File: config.mk
export PLATFORM = asap7
export DESIGN_NAME = out_display_driver
export DESIGN_NICKNAME = d
export VERILOG_FILES = /design/src/rtl/out_display_driver.sv
export SDC_FILE = /design/constraint.sdc
export NUM_CORES = 1
export LEC_CHECK = 0
export ABC_AREA = 1
export BUFFER_PORTS_ARGS = -buffer_cell BUFx2_ASAP7_75t_R
export CAP_MARGIN = 20
export CORE_AREA = 2 2 12.8 14.1
export CORNER = BC
export CTS_BUF_LIST = BUFx2_ASAP7_75t_R BUFx4_ASAP7_75t_R BUFx8_ASAP7_75t_R
export DETAILED_ROUTE_END_ITERATION = 12
export DIE_AREA = 0 0 14.8 16.1
export PLACE_DENSITY = 0.73
export SYNTH_ARGS = -nofsm -noshare
export SYNTH_HDL_FRONTEND = slang
export SYNTH_SLANG_ARGS = --single-unit
File: constraint.sdc
# times in ps, capacitances in fF
create_clock -name clk -period 426 [get_ports clk]
set_input_delay 85.2 -clock clk [delete_from_list [all_inputs] [get_ports clk]]
set_output_delay 85.2 -clock clk [all_outputs]
set_load 2 [all_outputs]
File: src/rtl/out_display_driver.sv
// Output-register display driver: converts the latched binary value to BCD with a
// sequential double-dabble engine and multiplexes three decimal digits onto a 4-digit display.
module out_display_driver #(
  parameter int DATA_WIDTH = 8,
  parameter int SCAN_DIV   = 50000
) (
  input  logic                  clk,
  input  logic                  reset,
  input  logic [DATA_WIDTH-1:0] out_val,
  input  logic                  load,
  output logic                  busy,
  output logic [6:0]            seg,
  output logic [3:0]            digit_an
);

  // Enough BCD nibbles for the full input range, never fewer than the three displayed.
  localparam int NDIG_RAW = (DATA_WIDTH * 31) / 100 + 1;
  localparam int NDIG     = (NDIG_RAW < 3) ? 3 : NDIG_RAW;
  localparam int BCD_W    = 4 * NDIG;
  localparam int CNT_W    = $clog2(DATA_WIDTH + 1);
  localparam int PS_W     = $clog2(SCAN_DIV);

  localparam logic [CNT_W-1:0] STEP_LAST = CNT_W'(DATA_WIDTH - 1);
  localparam logic [PS_W-1:0]  PS_LAST   = PS_W'(SCAN_DIV - 1);

  typedef enum logic [1:0] {
    IDLE    = 2'd0,
    CONVERT = 2'd1,
    COMMIT  = 2'd2
  } state_t;

  state_t                state_q, state_d;
  logic [DATA_WIDTH-1:0] shift_q, shift_d;
  logic [BCD_W-1:0]      bcd_q, bcd_d;
  logic [CNT_W-1:0]      step_q, step_d;
  logic                  pend_valid_q, pend_valid_d;
  logic [DATA_WIDTH-1:0] pend_val_q, pend_val_d;
  logic [11:0]           disp_q, disp_d;
  logic [PS_W-1:0]       presc_q, presc_d;
  logic [1:0]            dig_q, dig_d;
  logic [6:0]            seg_q, seg_d;
  logic [3:0]            an_q, an_d;

  logic [BCD_W-1:0]            bcd_adj;
  logic [BCD_W+DATA_WIDTH-1:0] dd_shifted;
  logic                        start_conv;
  logic [DATA_WIDTH-1:0]       start_val;

  function automatic logic [6:0] seg_decode(input logic [3:0] d);
    logic [6:0] s;
    case (d)
      4'd0:    s = 7'b0111111;
      4'd1:    s = 7'b0000110;
      4'd2:    s = 7'b1011011;
      4'd3:    s = 7'b1001111;
      4'd4:    s = 7'b1100110;
      4'd5:    s = 7'b1101101;
      4'd6:    s = 7'b1111101;
      4'd7:    s = 7'b0000111;
      4'd8:    s = 7'b1111111;
      4'd9:    s = 7'b1101111;
      default: s = 7'b0000000;
    endcase
    return s;
  endfunction

  genvar gi;
  generate
    for (gi = 0; gi < NDIG; gi++) begin : g_add3
      assign bcd_adj[gi*4 +: 4] = (bcd_q[gi*4 +: 4] >= 4'd5) ? bcd_q[gi*4 +: 4] + 4'd3
                                                             : bcd_q[gi*4 +: 4];
    end
  endgenerate

  assign dd_shifted = {bcd_adj, shift_q} << 1;

  // FSM: state register
  always_ff @(posedge clk or posedge reset) begin
    if (reset) begin
      state_q <= IDLE;
    end else begin
      state_q <= state_d;
    end
  end

  // FSM: next-state logic
  always_comb begin
    state_d = state_q;
    case (state_q)
      IDLE:    if (load) state_d = CONVERT;
      CONVERT: if (step_q == STEP_LAST) state_d = COMMIT;
      COMMIT:  state_d = (pend_valid_q || load) ? CONVERT : IDLE;
      default: state_d = IDLE;
    endcase
  end

  // FSM: outputs
  always_comb begin
    busy = (state_q != IDLE);
  end

  // A load arriving in the COMMIT cycle is newer than the pending slot, so it wins.
  always_comb begin
    start_conv = 1'b0;
    start_val  = out_val;
    if (state_q == IDLE && load) begin
      start_conv = 1'b1;
    end else if (state_q == COMMIT && (load || pend_valid_q)) begin
      start_conv = 1'b1;
      start_val  = load ? out_val : pend_val_q;
    end
  end

  always_comb begin
    shift_d      = shift_q;
    bcd_d        = bcd_q;
    step_d       = step_q;
    pend_valid_d = pend_valid_q;
    pend_val_d   = pend_val_q;
    disp_d       = disp_q;

    if (state_q == CONVERT) begin
      {bcd_d, shift_d} = dd_shifted;
      step_d           = step_q + CNT_W'(1);
      if (load) begin
        pend_valid_d = 1'b1;
        pend_val_d   = out_val;
      end
    end

    if (state_q == COMMIT) begin
      disp_d       = bcd_q[11:0];
      pend_valid_d = 1'b0;
    end

    if (start_conv) begin
      shift_d = start_val;
      bcd_d   = '0;
      step_d  = '0;
    end
  end

  always_ff @(posedge clk or posedge reset) begin
    if (reset) begin
      shift_q      <= '0;
      bcd_q        <= '0;
      step_q       <= '0;
      pend_valid_q <= 1'b0;
      pend_val_q   <= '0;
      disp_q       <= '0;
    end else begin
      shift_q      <= shift_d;
      bcd_q        <= bcd_d;
      step_q       <= step_d;
      pend_valid_q <= pend_valid_d;
      pend_val_q   <= pend_val_d;
      disp_q       <= disp_d;
    end
  end

  // Segment data is derived from next-cycle latch and index so seg and digit_an move together.
  always_comb begin
    logic [3:0] hund, tens, ones;
    hund = disp_d[11:8];
    tens = disp_d[7:4];
    ones = disp_d[3:0];

    presc_d = (presc_q == PS_LAST) ? '0 : presc_q + PS_W'(1);
    dig_d   = (presc_q == PS_LAST) ? dig_q + 2'd1 : dig_q;
    an_d    = ~(4'b0001 << dig_d);

    seg_d = 7'b0000000;
    case (dig_d)
      2'd0: seg_d = seg_decode(ones);
      2'd1: seg_d = (hund == 4'd0 && tens == 4'd0) ? 7'b0000000 : seg_decode(tens);
      2'd2: seg_d = (hund == 4'd0) ? 7'b0000000 : seg_decode(hund);
      default: seg_d = 7'b0000000;
    endcase
  end

  always_ff @(posedge clk or posedge reset) begin
    if (reset) begin
      presc_q <= '0;
      dig_q   <= 2'd0;
      an_q    <= 4'b1110;
      seg_q   <= 7'b0111111;
    end else begin
      presc_q <= presc_d;
      dig_q   <= dig_d;
      an_q    <= an_d;
      seg_q   <= seg_d;
    end
  end

  assign seg      = seg_q;
  assign digit_an = an_q;

endmodule

==> results of run 1 <==
==> layout by cell type (no fill, tap or decap) <==
cell type and n:
TIEHIx1 76, NAND3x1 10, XOR2x1 1, OR5x1 1, NOR2x1 47, AND4x1 3
XOR2x2 14, OR4x1 4, AOI21x1 21, INVx3 4, AND2x2 14, AO221x1 7
NAND2x1 66, AO21x1 42, INVx6 2, AND3x1 20, NOR3x1 1, NAND2x2 20
NOR2x2 7, BUFx3 4, INVx5 1, INVx2 10, INVx4 1, OA21x2 7
XNOR2x2 1, OAI21x1 26, AO32x1 13, INVx1 72, BUFx4 9, BUFx2 22
DFFASRHQNx1 76
==> cell families (layout without fill, tap and decap cells) <==
group | after synthesis | after routing | share of synthesized area, %
DFF | 76 | 76 | 41.9
xor gates and xnor gates | 16 | 16 | 3.75
and+or+nand+nor | 193 | 193 | 28.2
other | 1 | 76 | 0.0636
buffers and inverters | 97 | 125 | 8.00
AOI/OAI and AO/OA | 116 | 116 | 18.1
==> layer usage <==
| metal | vias to the layer above | routed length [microns] | track usage (%) |
|---|---|---|---|
| M7 | - | 0 | 0 |
| M6 | 0 | 0 | 0 |
| M5 | 0 | 20 | 1.73 |
| M4 | 18 | 71 | 1.51 |
| M3 | 185 | 578 | 12.3 |
| M2 | 2442 | 437 | 13.1 |
| M1 | 1725 | - | - |
==> stage by stage <==
step                      hold WS [ps]  area, sq um
after floorplan                   38.8         72.0
after CTS                         39.3         76.4
after global placement            40.1         75.0
after detailed placement          40.8         75.0
after global routing              39.2         76.4
final                             39.1         76.4
==> final cells by class <==
type / count / area [sq um]
clock buffers: 9 / 0.919
clock inverters: 7 / 0.496
fillers: 687 / 51.3
inverters: 83 / 3.95
multi-input cells: 325 / 34.4
flip-flops and latches: 76 / 28.8
well taps: 88 / 2.57
tie cells: 76 / 3.32
repair buffers: 26 / 1.95
==> power by group <==
part           total (mW)  switching (mW)  internal [mW]
sequential          0.429          0.0744          0.354
combinational       0.740           0.422          0.318
clock               0.157          0.0989         0.0580
total                1.33           0.596          0.730
==> worst min path at each step <==
| stage | start | to | slack [ps] | cells after the start |
|---|---|---|---|---|
| after floorplan | presc_q[0]$_DFF_PP0_ | presc_q[0]$_DFF_PP0_ | 39 | 0 |
| after global placement | bcd_q[2]$_DFFE_PP0P_ | disp_q[2]$_DFF_PP0_ | 40 | 1 |
| after detailed placement | bcd_q[2]$_DFFE_PP0P_ | disp_q[2]$_DFF_PP0_ | 41 | 1 |
| after CTS | presc_q[0]$_DFF_PP0_ | presc_q[0]$_DFF_PP0_ | 39 | 0 |
| after global routing | bcd_q[2]$_DFFE_PP0P_ | disp_q[2]$_DFF_PP0_ | 39 | 1 |
| final | presc_q[0]$_DFF_PP0_ | presc_q[0]$_DFF_PP0_ | 39 | 0 |
==> flip-flops by register name, summed over array words and instances, names as in the netlist, 4 cells and up <==
| name | count |
|---|---|
| presc_q | 16 |
| seg | 7 |
| pend_val_q | 8 |
| shift_q | 8 |
| step_q | 4 |
| digit_an | 4 |
| bcd_q | 12 |
| disp_q | 12 |
==> results.yml, run 1 <==
die:
  core_area_sq_um: 128
  die_h_microns: 16.1
  io_pins: 23
  die-width_microns: 14.8
  initial_core_util_pct: 53.8
  row_count: 44
  die-area_sq_um: 238
setup_path:
  crit_end: "seg[1]$_DFF_PP1_"
  crit_path_start: "state_q[0]$_DFFE_PP0P_"
  r2r_slack_ps: 115
  worst_ep_arrival_time_ps: 345
  slowest_stage: "DFFASRHQNx1"
  path_cells: "INVx6 > NOR2x2 > NAND2x1 > NAND2x2 > NAND2x1 > NOR2x2 > NAND2x2 > OAI21x1 > NOR2x1 > NOR2x2 > NAND2x2"
  reg2reg_to: "seg[1]$_DFF_PP1_"
  crit_buf_inv: 1
  path_class: "flop to flop"
  ff2ff_path_depth: 11
  end_kind: "flop"
  critical_path_depth: 11
  cp.required_ps: 460
  cp-start-kind: "flop"
  critPathTopFamily: "simple AND/OR/NAND/NOR gates"
  cp_max_fo: 24
  r2r-start: "state_q[0]$_DFFE_PP0P_"
  critPathMaxStageDelay_ps: 78
place:
  post-place-cells: 674
  dpl.hpwl_microns: 848
  place.gp.congestion: 0.568
  place_ws_ps: 122
  port_buffers: 22
outcome:
  status: "finished, final reports clean"
global_route:
  grt_usage_pct: 5.90
  grt_pass1_wl_mm: 1.88
  first_global_vias: 4105
  grt_max_degree: 46
  grt-ovfl-total: 0
synthesis:
  synth_most_common_cell: "DFFASRHQNx1"
  synthTopCellsByArea: "DFFASRHQNx1 (42%), NAND2x1 (8.4%), NOR2x1 (6.0%)"
  async_flop_share_pct: 100
  syn-cell-area_sq_um: 68.7
  syn_inst: 499
  synth_common_cells: "DFFASRHQNx1 (76), INVx1 (73), NAND2x1 (66), NOR2x1 (47), AO21x1 (42)"
  synth_top_area_share_pct: 41.9
  yosysTopAreaCell: "DFFASRHQNx1"
  synth_seq_area_share_pct: 41.9
  yosys_warnings: 1
  ys.flop_type: "DFFASRHQNx1"
  ys_ff_latch: 76
  synth_area_per_cell_sq_um: 0.138
  synth.distinct_cells: 30
timing:
  rsz0062_at_grt: "false"
  tightest_slew_ps: 160
  setup_slack_ps: 115
  fin_crit_ps: 311
  hold_viol: 0
  post-route-period-util_pct: 73.0
  clock_skew_ps: 2.79
  setup_viol: 0
  fmax_mhz: 3220
  tns_ps: 0
  slew_violations: 0
  relSlewSlack_pct: 50.0
flow_run:
  max_cap_viol_count: 0
clock_network:
  cts_resized: 0
  postCtsSetupBuffers: 0
  cts_buffers: 9
  cts_max_level: 3
  clock-sinks: 76
  cts_root_buffer: "BUFx4"
  clockBufferDepth: 2
  clk_latency_ps: 48
  tritoncts: "done"
  clk_pin_slew_ps: 18
  holdBufCountCts: 0
layout:
  stdcell_count: 690
  drive_gt1_share_pct: 19.3
  post-route-util_pct: 59.8
  nNetsFinal: 608
  area_growth_pct: 11.2
  antennaDiodeCount: 0
drt:
  viasPerCell: 6.33
  first_pass_iters: 4
  routed_wl_mm: 1.11
  dr.first_iter.drc_count: 101
  drt_drc_violations_left: 0
  num_vias: 4370
  ant_nets: 0
  wl_per_cell_microns: 1.60
power_and_ir_drop:
  ir_drop_v: 0.00608
  power_density_mw_per_mm2: 17400
  leakage_nw: 37.1
  total_power_mw: 1.33
worst_hold_path:
  hold_class: "flop to flop"
No activity file was read; power rests on OpenSTA's default activity.
==> run 2, diff against run 1 <==
- clock period: 426 -> 320 ps (I/O delays scaled with it)
==> run 2 against run 1 <==
Compared with the run above: critical path depth unchanged; via count down 1.0%; combinational power up 34%; sequential power up 30%; final area up 0.38%; register-to-register slack worse by 68 ps; cell count up 0.14%; core utilization up 0.23 points; setup slack worse by 68 ps; sequential share of layout area down 0.14 points.
==> results.yml, run 2 (same netlist as run 1, synthesis figures left out) <==
outcome:
  status: "finished, final reports clean"
place:
  place.gp.congestion: 0.570
  dpl.hpwl_microns: 831
  post-place-cells: 675
  port_buffers: 22
  place_ws_ps: 52.1
global_route:
  first_global_vias: 4132
  grt-ovfl-total: 0
  grt_usage_pct: 5.78
  grt_max_degree: 49
  grt_pass1_wl_mm: 1.85
drt:
  first_pass_iters: 4
  viasPerCell: 6.26
  wl_per_cell_microns: 1.57
  num_vias: 4325
  drt_drc_violations_left: 0
  dr.first_iter.drc_count: 128
  ant_nets: 0
  routed_wl_mm: 1.08
power_and_ir_drop:
  sw_frac_of_total_pct: 44.4
  p_seq_share_pct: 31.4
  ir_drop_v: 0.00858
  p_comb_share_pct: 56.0
  leakage_nw: 37.5
  pwr-share-clk_pct: 12.6
  power.internal_uw: 988
  power_density_mw_per_mm2: 23200
  power_switching_uw: 790
setup_path:
  end_kind: "flop"
  crit_buf_inv: 1
  path_class: "flop to flop"
  r2r_slack_ps: 47
  cp.required_ps: 354
  cp_max_fo: 24
  critPathTopFamily: "simple AND/OR/NAND/NOR gates"
  r2r-start: "state_q[0]$_DFFE_PP0P_"
  reg2reg_to: "seg[1]$_DFF_PP1_"
  worst_ep_arrival_time_ps: 307
  critPathMaxStageDelay_ps: 56
  slowest_stage: "DFFASRHQNx1"
  cp-start-kind: "flop"
  ff2ff_path_depth: 11
  path_cells: "INVx6 > NOR2x2 > NAND2x1 > NAND2x1 > NAND2x2 > NOR2x2 > NAND2x2 > OAI21x1 > NOR2x1 > NOR2x2 > NAND2x2"
timing:
  hold_viol: 0
  rsz0062_at_grt: "false"
  fmax_mhz: 3660
  slew_violations: 0
  clock_skew_ps: 3.36
  setup_slack_ps: 47.0
  relSlewSlack_pct: 65.3
  fin_hold_ws_ps: 30.3
  post-route-period-util_pct: 85.3
  setup_viol: 0
  tightest_slew_ps: 111
  tns_ps: 0
  fin_crit_ps: 273
clock_network:
  clockBufferDepth: 2
  cts_resized: 0
  postCtsSetupBuffers: 0
  cts_root_buffer: "BUFx4"
  clk_latency_ps: 48
  holdBufCountCts: 0
  clk_pin_slew_ps: 19
  cts_buffers: 9
  cts_max_level: 3
  tritoncts: "done"
  clock-sinks: 76
worst_hold_path:
  holdPathStages: 2
  worstHoldEndpoint: "pend_val_q[0]$_DFFE_PP0P_"
  min_from: "out_val[0]"
  hold_class: "primary input to flop"
layout:
  nNetsFinal: 609
  area_growth_pct: 11.6
  regMostFlops: "presc_q"
  drive_gt1_share_pct: 19.4
  largest_register_ffs: 16
  post-route-util_pct: 60.1
  antennaDiodeCount: 0
  final_cell_mix: "DFFASRHQNx1 (76), TIEHIx1 (76), INVx1 (72)"
  stdcell_count: 691
  largestRegisters: "presc_q: 16 flops, bcd_q: 12 flops, disp_q: 12 flops"
die:
  die-area_sq_um: 238
  io_pins: 23
  initial_core_util_pct: 53.8
  die-width_microns: 14.8
  row_count: 44
  core_area_sq_um: 128
  die_h_microns: 16.1
flow_run:
  max_cap_viol_count: 0
[run 2: changes by cell type in the layout (fill, tap and decap cells not counted), sizes merged]
cell  previous run  this run
BUF             35        37
INV             90        89
[run 2: through the flow]
| stage | power, mW | cell area, sq um |
|---|---|---|
| 5_1_grt | 1.85 | 76.7 |
| 4_1_cts | 1.79 | 76.7 |
| 2_1_floorplan | 1.48 | 72.0 |
| 3_5_place_dp | 1.57 | 75.1 |
| 6_report | 1.78 | 76.7 |
| 3_3_place_gp | 1.55 | 75.1 |
[run 2: area by class of cell]
class	count	area, sq um
clock buffers	10	1.09
clock inverters	6	0.467
fillers	676	51.0
inverters	83	3.95
multi-input cells	325	34.4
flip-flops and latches	76	28.8
well taps	88	2.57
tie cells	76	3.32
repair buffers	27	2.10
[run 2: power groups by stage]
stage	Sequential, mW	Combinational (mW)	Clock [mW]
2_1_floorplan	0.557	0.925	0
3_3_place_gp	0.568	0.985	0
3_5_place_dp	0.569	0.999	0
4_1_cts	0.560	1.00	0.227
5_1_grt	0.565	1.05	0.239
6_report	0.559	0.995	0.224
[run 2: worst reg2reg max path, delay by kind of cell, from the launching register on]
family / cells / stage delay, ps
AOI/OAI and AO/OA: 1 / 13
buffers and inverters: 1 / 22
DFF: 1 / 56
and+or+nand+nor: 9 / 168
[run 2: worst max-delay path by stage]
stage               slack, ps  cells after the start                   start                     to
floorplan                  47                      1                   reset  digit_an[1]$_DFF_PP1_
global placement           56                     11  state_q[0]$_DFFE_PP0P_       seg[1]$_DFF_PP1_
detailed placement         52                     11  state_q[0]$_DFFE_PP0P_       seg[1]$_DFF_PP1_
CTS                        49                     11  state_q[0]$_DFFE_PP0P_       seg[1]$_DFF_PP1_
global route               33                     11  state_q[0]$_DFFE_PP0P_       seg[1]$_DFF_PP1_
finish                     47                     11  state_q[0]$_DFFE_PP0P_       seg[1]$_DFF_PP1_
[run 2: metal layers]
layer / wire length (microns) / GRT usage (%) / share of wire (%)
M5: 25 / 1.94 / 2.3
M6: 0 / 0 / 0
M4: 84 / 1.53 / 7.8
M2: 420 / 13.1 / 39
M3: 553 / 11.5 / 51
M7: 0 / 0 / 0
==> run 3, diff against run 2 <==
- ABC_AREA: 1 -> 0
- CORE_AREA: 2 2 12.8 14.1 -> 2 2 12.6 13.9
- DIE_AREA: 0 0 14.8 16.1 -> 0 0 14.6 15.9
- PLACE_DENSITY: 0.73 -> 0.74
==> run 3 against run 2 <==
Compared with the run above: worst hold slack worse by 2.3 ps; first-iteration DRC count down 26%; sequential power up 4.1%; fmax down 3.2%; flip-flop and latch count unchanged.
==> results.yml, run 3 <==
setup_path:
  ff2ff_path_depth: 6
  r2r_slack_ps: 38
  path_class: "flop to flop"
  cp_max_fo: 9
  cp-start-kind: "flop"
  reg2reg_to: "seg[2]$_DFF_PP1_"
  end_kind: "flop"
  r2r-start: "presc_q[8]$_DFF_PP0_"
  worst_ep_arrival_time_ps: 315
  cp.required_ps: 353
  crit_path_start: "presc_q[8]$_DFF_PP0_"
drt:
  first_pass_iters: 3
  dr.first_iter.drc_count: 95
  ant_nets: 0
  viasPerCell: 7.02
  num_vias: 4601
  routed_wl_mm: 1.18
  wl_per_cell_microns: 1.80
  drt_drc_violations_left: 0
  wl_m3_microns: 602
  wl_m4_microns: 104
  wl_m2_microns: 435
layout:
  largest_register_ffs: 16
  drive_gt1_share_pct: 24.1
  fillers: 631
  antennaDiodeCount: 0
  nNetsFinal: 575
  regMostFlops: "presc_q"
  area_growth_pct: 11.4
  largestRegisters: "presc_q: 16 flops, bcd_q: 12 flops, disp_q: 12 flops"
  post-route-cell-area_sq_um: 74.1
  final_cell_mix: "DFFASRHQNx1 (76), TIEHIx1 (76), INVx1 (61)"
global_route:
  grt_usage_pct: 6.25
  grt-ovfl-total: 0
  grt_pass1_wl_mm: 1.95
  grt_max_degree: 34
  first_global_vias: 4225
power_and_ir_drop:
  leakage_nw: 34.7
  ir_drop_v: 0.00813
  power_density_mw_per_mm2: 23000
  power.internal_mw: 1.02
  sw_frac_of_total_pct: 40.1
  pwr-share-clk_pct: 14.0
  p_seq_share_pct: 34.2
  p_comb_share_pct: 51.8
  power_switching_uw: 684
clock_network:
  tritoncts: "done"
  cts_max_level: 3
  clk_latency_ps: 48
  clock-sinks: 76
  cts_root_buffer: "BUFx4"
  cts_buffers: 9
  postCtsSetupBuffers: 0
  cts_resized: 0
  holdBufCountCts: 0
  clockBufferDepth: 2
  clk_pin_slew_ps: 20
die:
  die-area_sq_um: 232
  io_pins: 23
  die_h_microns: 15.9
  row_count: 43
  core_area_sq_um: 122
  die-width_microns: 14.6
  initial_core_util_pct: 54.4
worst_hold_path:
  min_from: "out_val[5]"
  holdPathStages: 2
  hold_class: "primary input to flop"
  worstHoldEndpoint: "pend_val_q[5]$_DFFE_PP0P_"
synthesis:
  synth_most_common_cell: "DFFASRHQNx1"
  synth_seq_area_share_pct: 43.3
  synth_common_cells: "DFFASRHQNx1 (76), INVx1 (62), AO21x1 (50), NOR2x1 (30), BUFx2 (27)"
  syn_inst: 478
  yosys_warnings: 1
  ys_ff_latch: 76
  async_flop_share_pct: 100
  synth.distinct_cells: 36
  yosysTopAreaCell: "DFFASRHQNx1"
  synth_area_per_cell_sq_um: 0.139
  ys.flop_type: "DFFASRHQNx1"
  syn-cell-area_sq_um: 66.5
  synth_top_area_share_pct: 43.3
  synthTopCellsByArea: "DFFASRHQNx1 (43%), AO21x1 (6.6%), INVx1 (4.1%)"
place:
  dpl.hpwl_microns: 887
  placed_cell_area_sq_um: 72.4
  place.gp.congestion: 0.584
  port_buffers: 22
flow_run:
  max_cap_viol_count: 0
timing:
  hold_viol: 0
  rsz0062_at_grt: "false"
  post-route-period-util_pct: 88.2
  clock_skew_ps: 3.75
  tns_ps: 0
  setup_viol: 0
  fmax_mhz: 3550
  tightest_slew_ps: 113
  fin_crit_ps: 282
  relSlewSlack_pct: 64.8
  slew_violations: 0
outcome:
  status: "finished, final reports clean"
[run 3: cell types whose count changed after synthesis, sizes merged, moves of 17 or more]
cell   change
INV       -21
NAND2     -65
OR3       +19
NOR2      -24
OR4       +17
[run 3: how the worst max path moves through the flow]
stage | endpoint | slack [ps] | cells past startpoint
6_report | seg[2]$_DFF_PP1_ | 38 | 6
5_1_grt | seg[2]$_DFF_PP1_ | 31 | 6
4_1_cts | seg[2]$_DFF_PP1_ | 40 | 6
3_5_place_dp | seg[2]$_DFF_PP1_ | 45 | 6
3_3_place_gp | seg[2]$_DFF_PP1_ | 49 | 6
2_1_floorplan | digit_an[1]$_DFF_PP1_ | 47 | 1
[run 3: metal layers]
layer,vias up,GRT usage [%],share of wire (%)
M7,-,0,0
M6,0,0,0
M5,0,2.19,3.0
M4,22,1.60,8.8
M3,262,12.9,51
M2,2543,13.7,37
M1,1774,-,-
[run 3: cell type report]
class	count	area (sq um)	area share (%)
Clock buffer	12	1.34	1.81
Sequential cell	76	28.8	38.9
Clock inverter	4	0.365	0.492
Inverter	62	2.73	3.68
Tie cell	76	3.32	4.49
Tap cell	86	2.51	3.39
Timing Repair Buffer	29	2.27	3.07
Multi-Input combinational cell	310	32.7	44.2
[run 3: per-stage QoR]
stage | setup WS (ps) | utilization, % | total power, mW | hold slack, ps | std cells
finish | 37.9 | 60.6 | 1.70 | 28.0 | 655
global route | 31.2 | 60.6 | 1.77 | 24.8 | 655
CTS | 39.9 | 60.6 | 1.71 | 26.9 | 655
detailed placement | 45.0 | 59.2 | 1.47 | 39.6 | 639
global placement | 48.8 | 59.2 | 1.46 | 39.3 | 639
floorplan | 47.0 | - | 1.39 | 38.2 | 553
[run 3: worst max-delay path, stage by stage, from the launching register on]
cell         delay [ps]
DFFASRHQNx1          54
OR2x2                24
OR5x1                50
OR5x1                58
XNOR2x1              27
AND3x2               30
AO221x1              23
[run 3: cell families (layout without fill, tap and decap cells)]
family | after synthesis | in the layout | share of synthesized area (%)
other cells | 1 | 76 | 0.0658
buf+inv | 91 | 107 | 7.39
compound gates | 139 | 139 | 23.5
flops | 76 | 76 | 43.3
xor+xnor | 17 | 17 | 4.12
fa+ha+maj | 1 | 1 | 0.197
simple gates | 153 | 153 | 21.4
[run 3: power groups by stage]
stage | sequential, mW | clock [mW] | combinational, mW
after detailed placement | 0.590 | 0 | 0.881
after floorplan | 0.566 | 0 | 0.822
after global routing | 0.590 | 0.254 | 0.922
final | 0.582 | 0.238 | 0.882
after CTS | 0.582 | 0.242 | 0.883
after global placement | 0.588 | 0 | 0.871
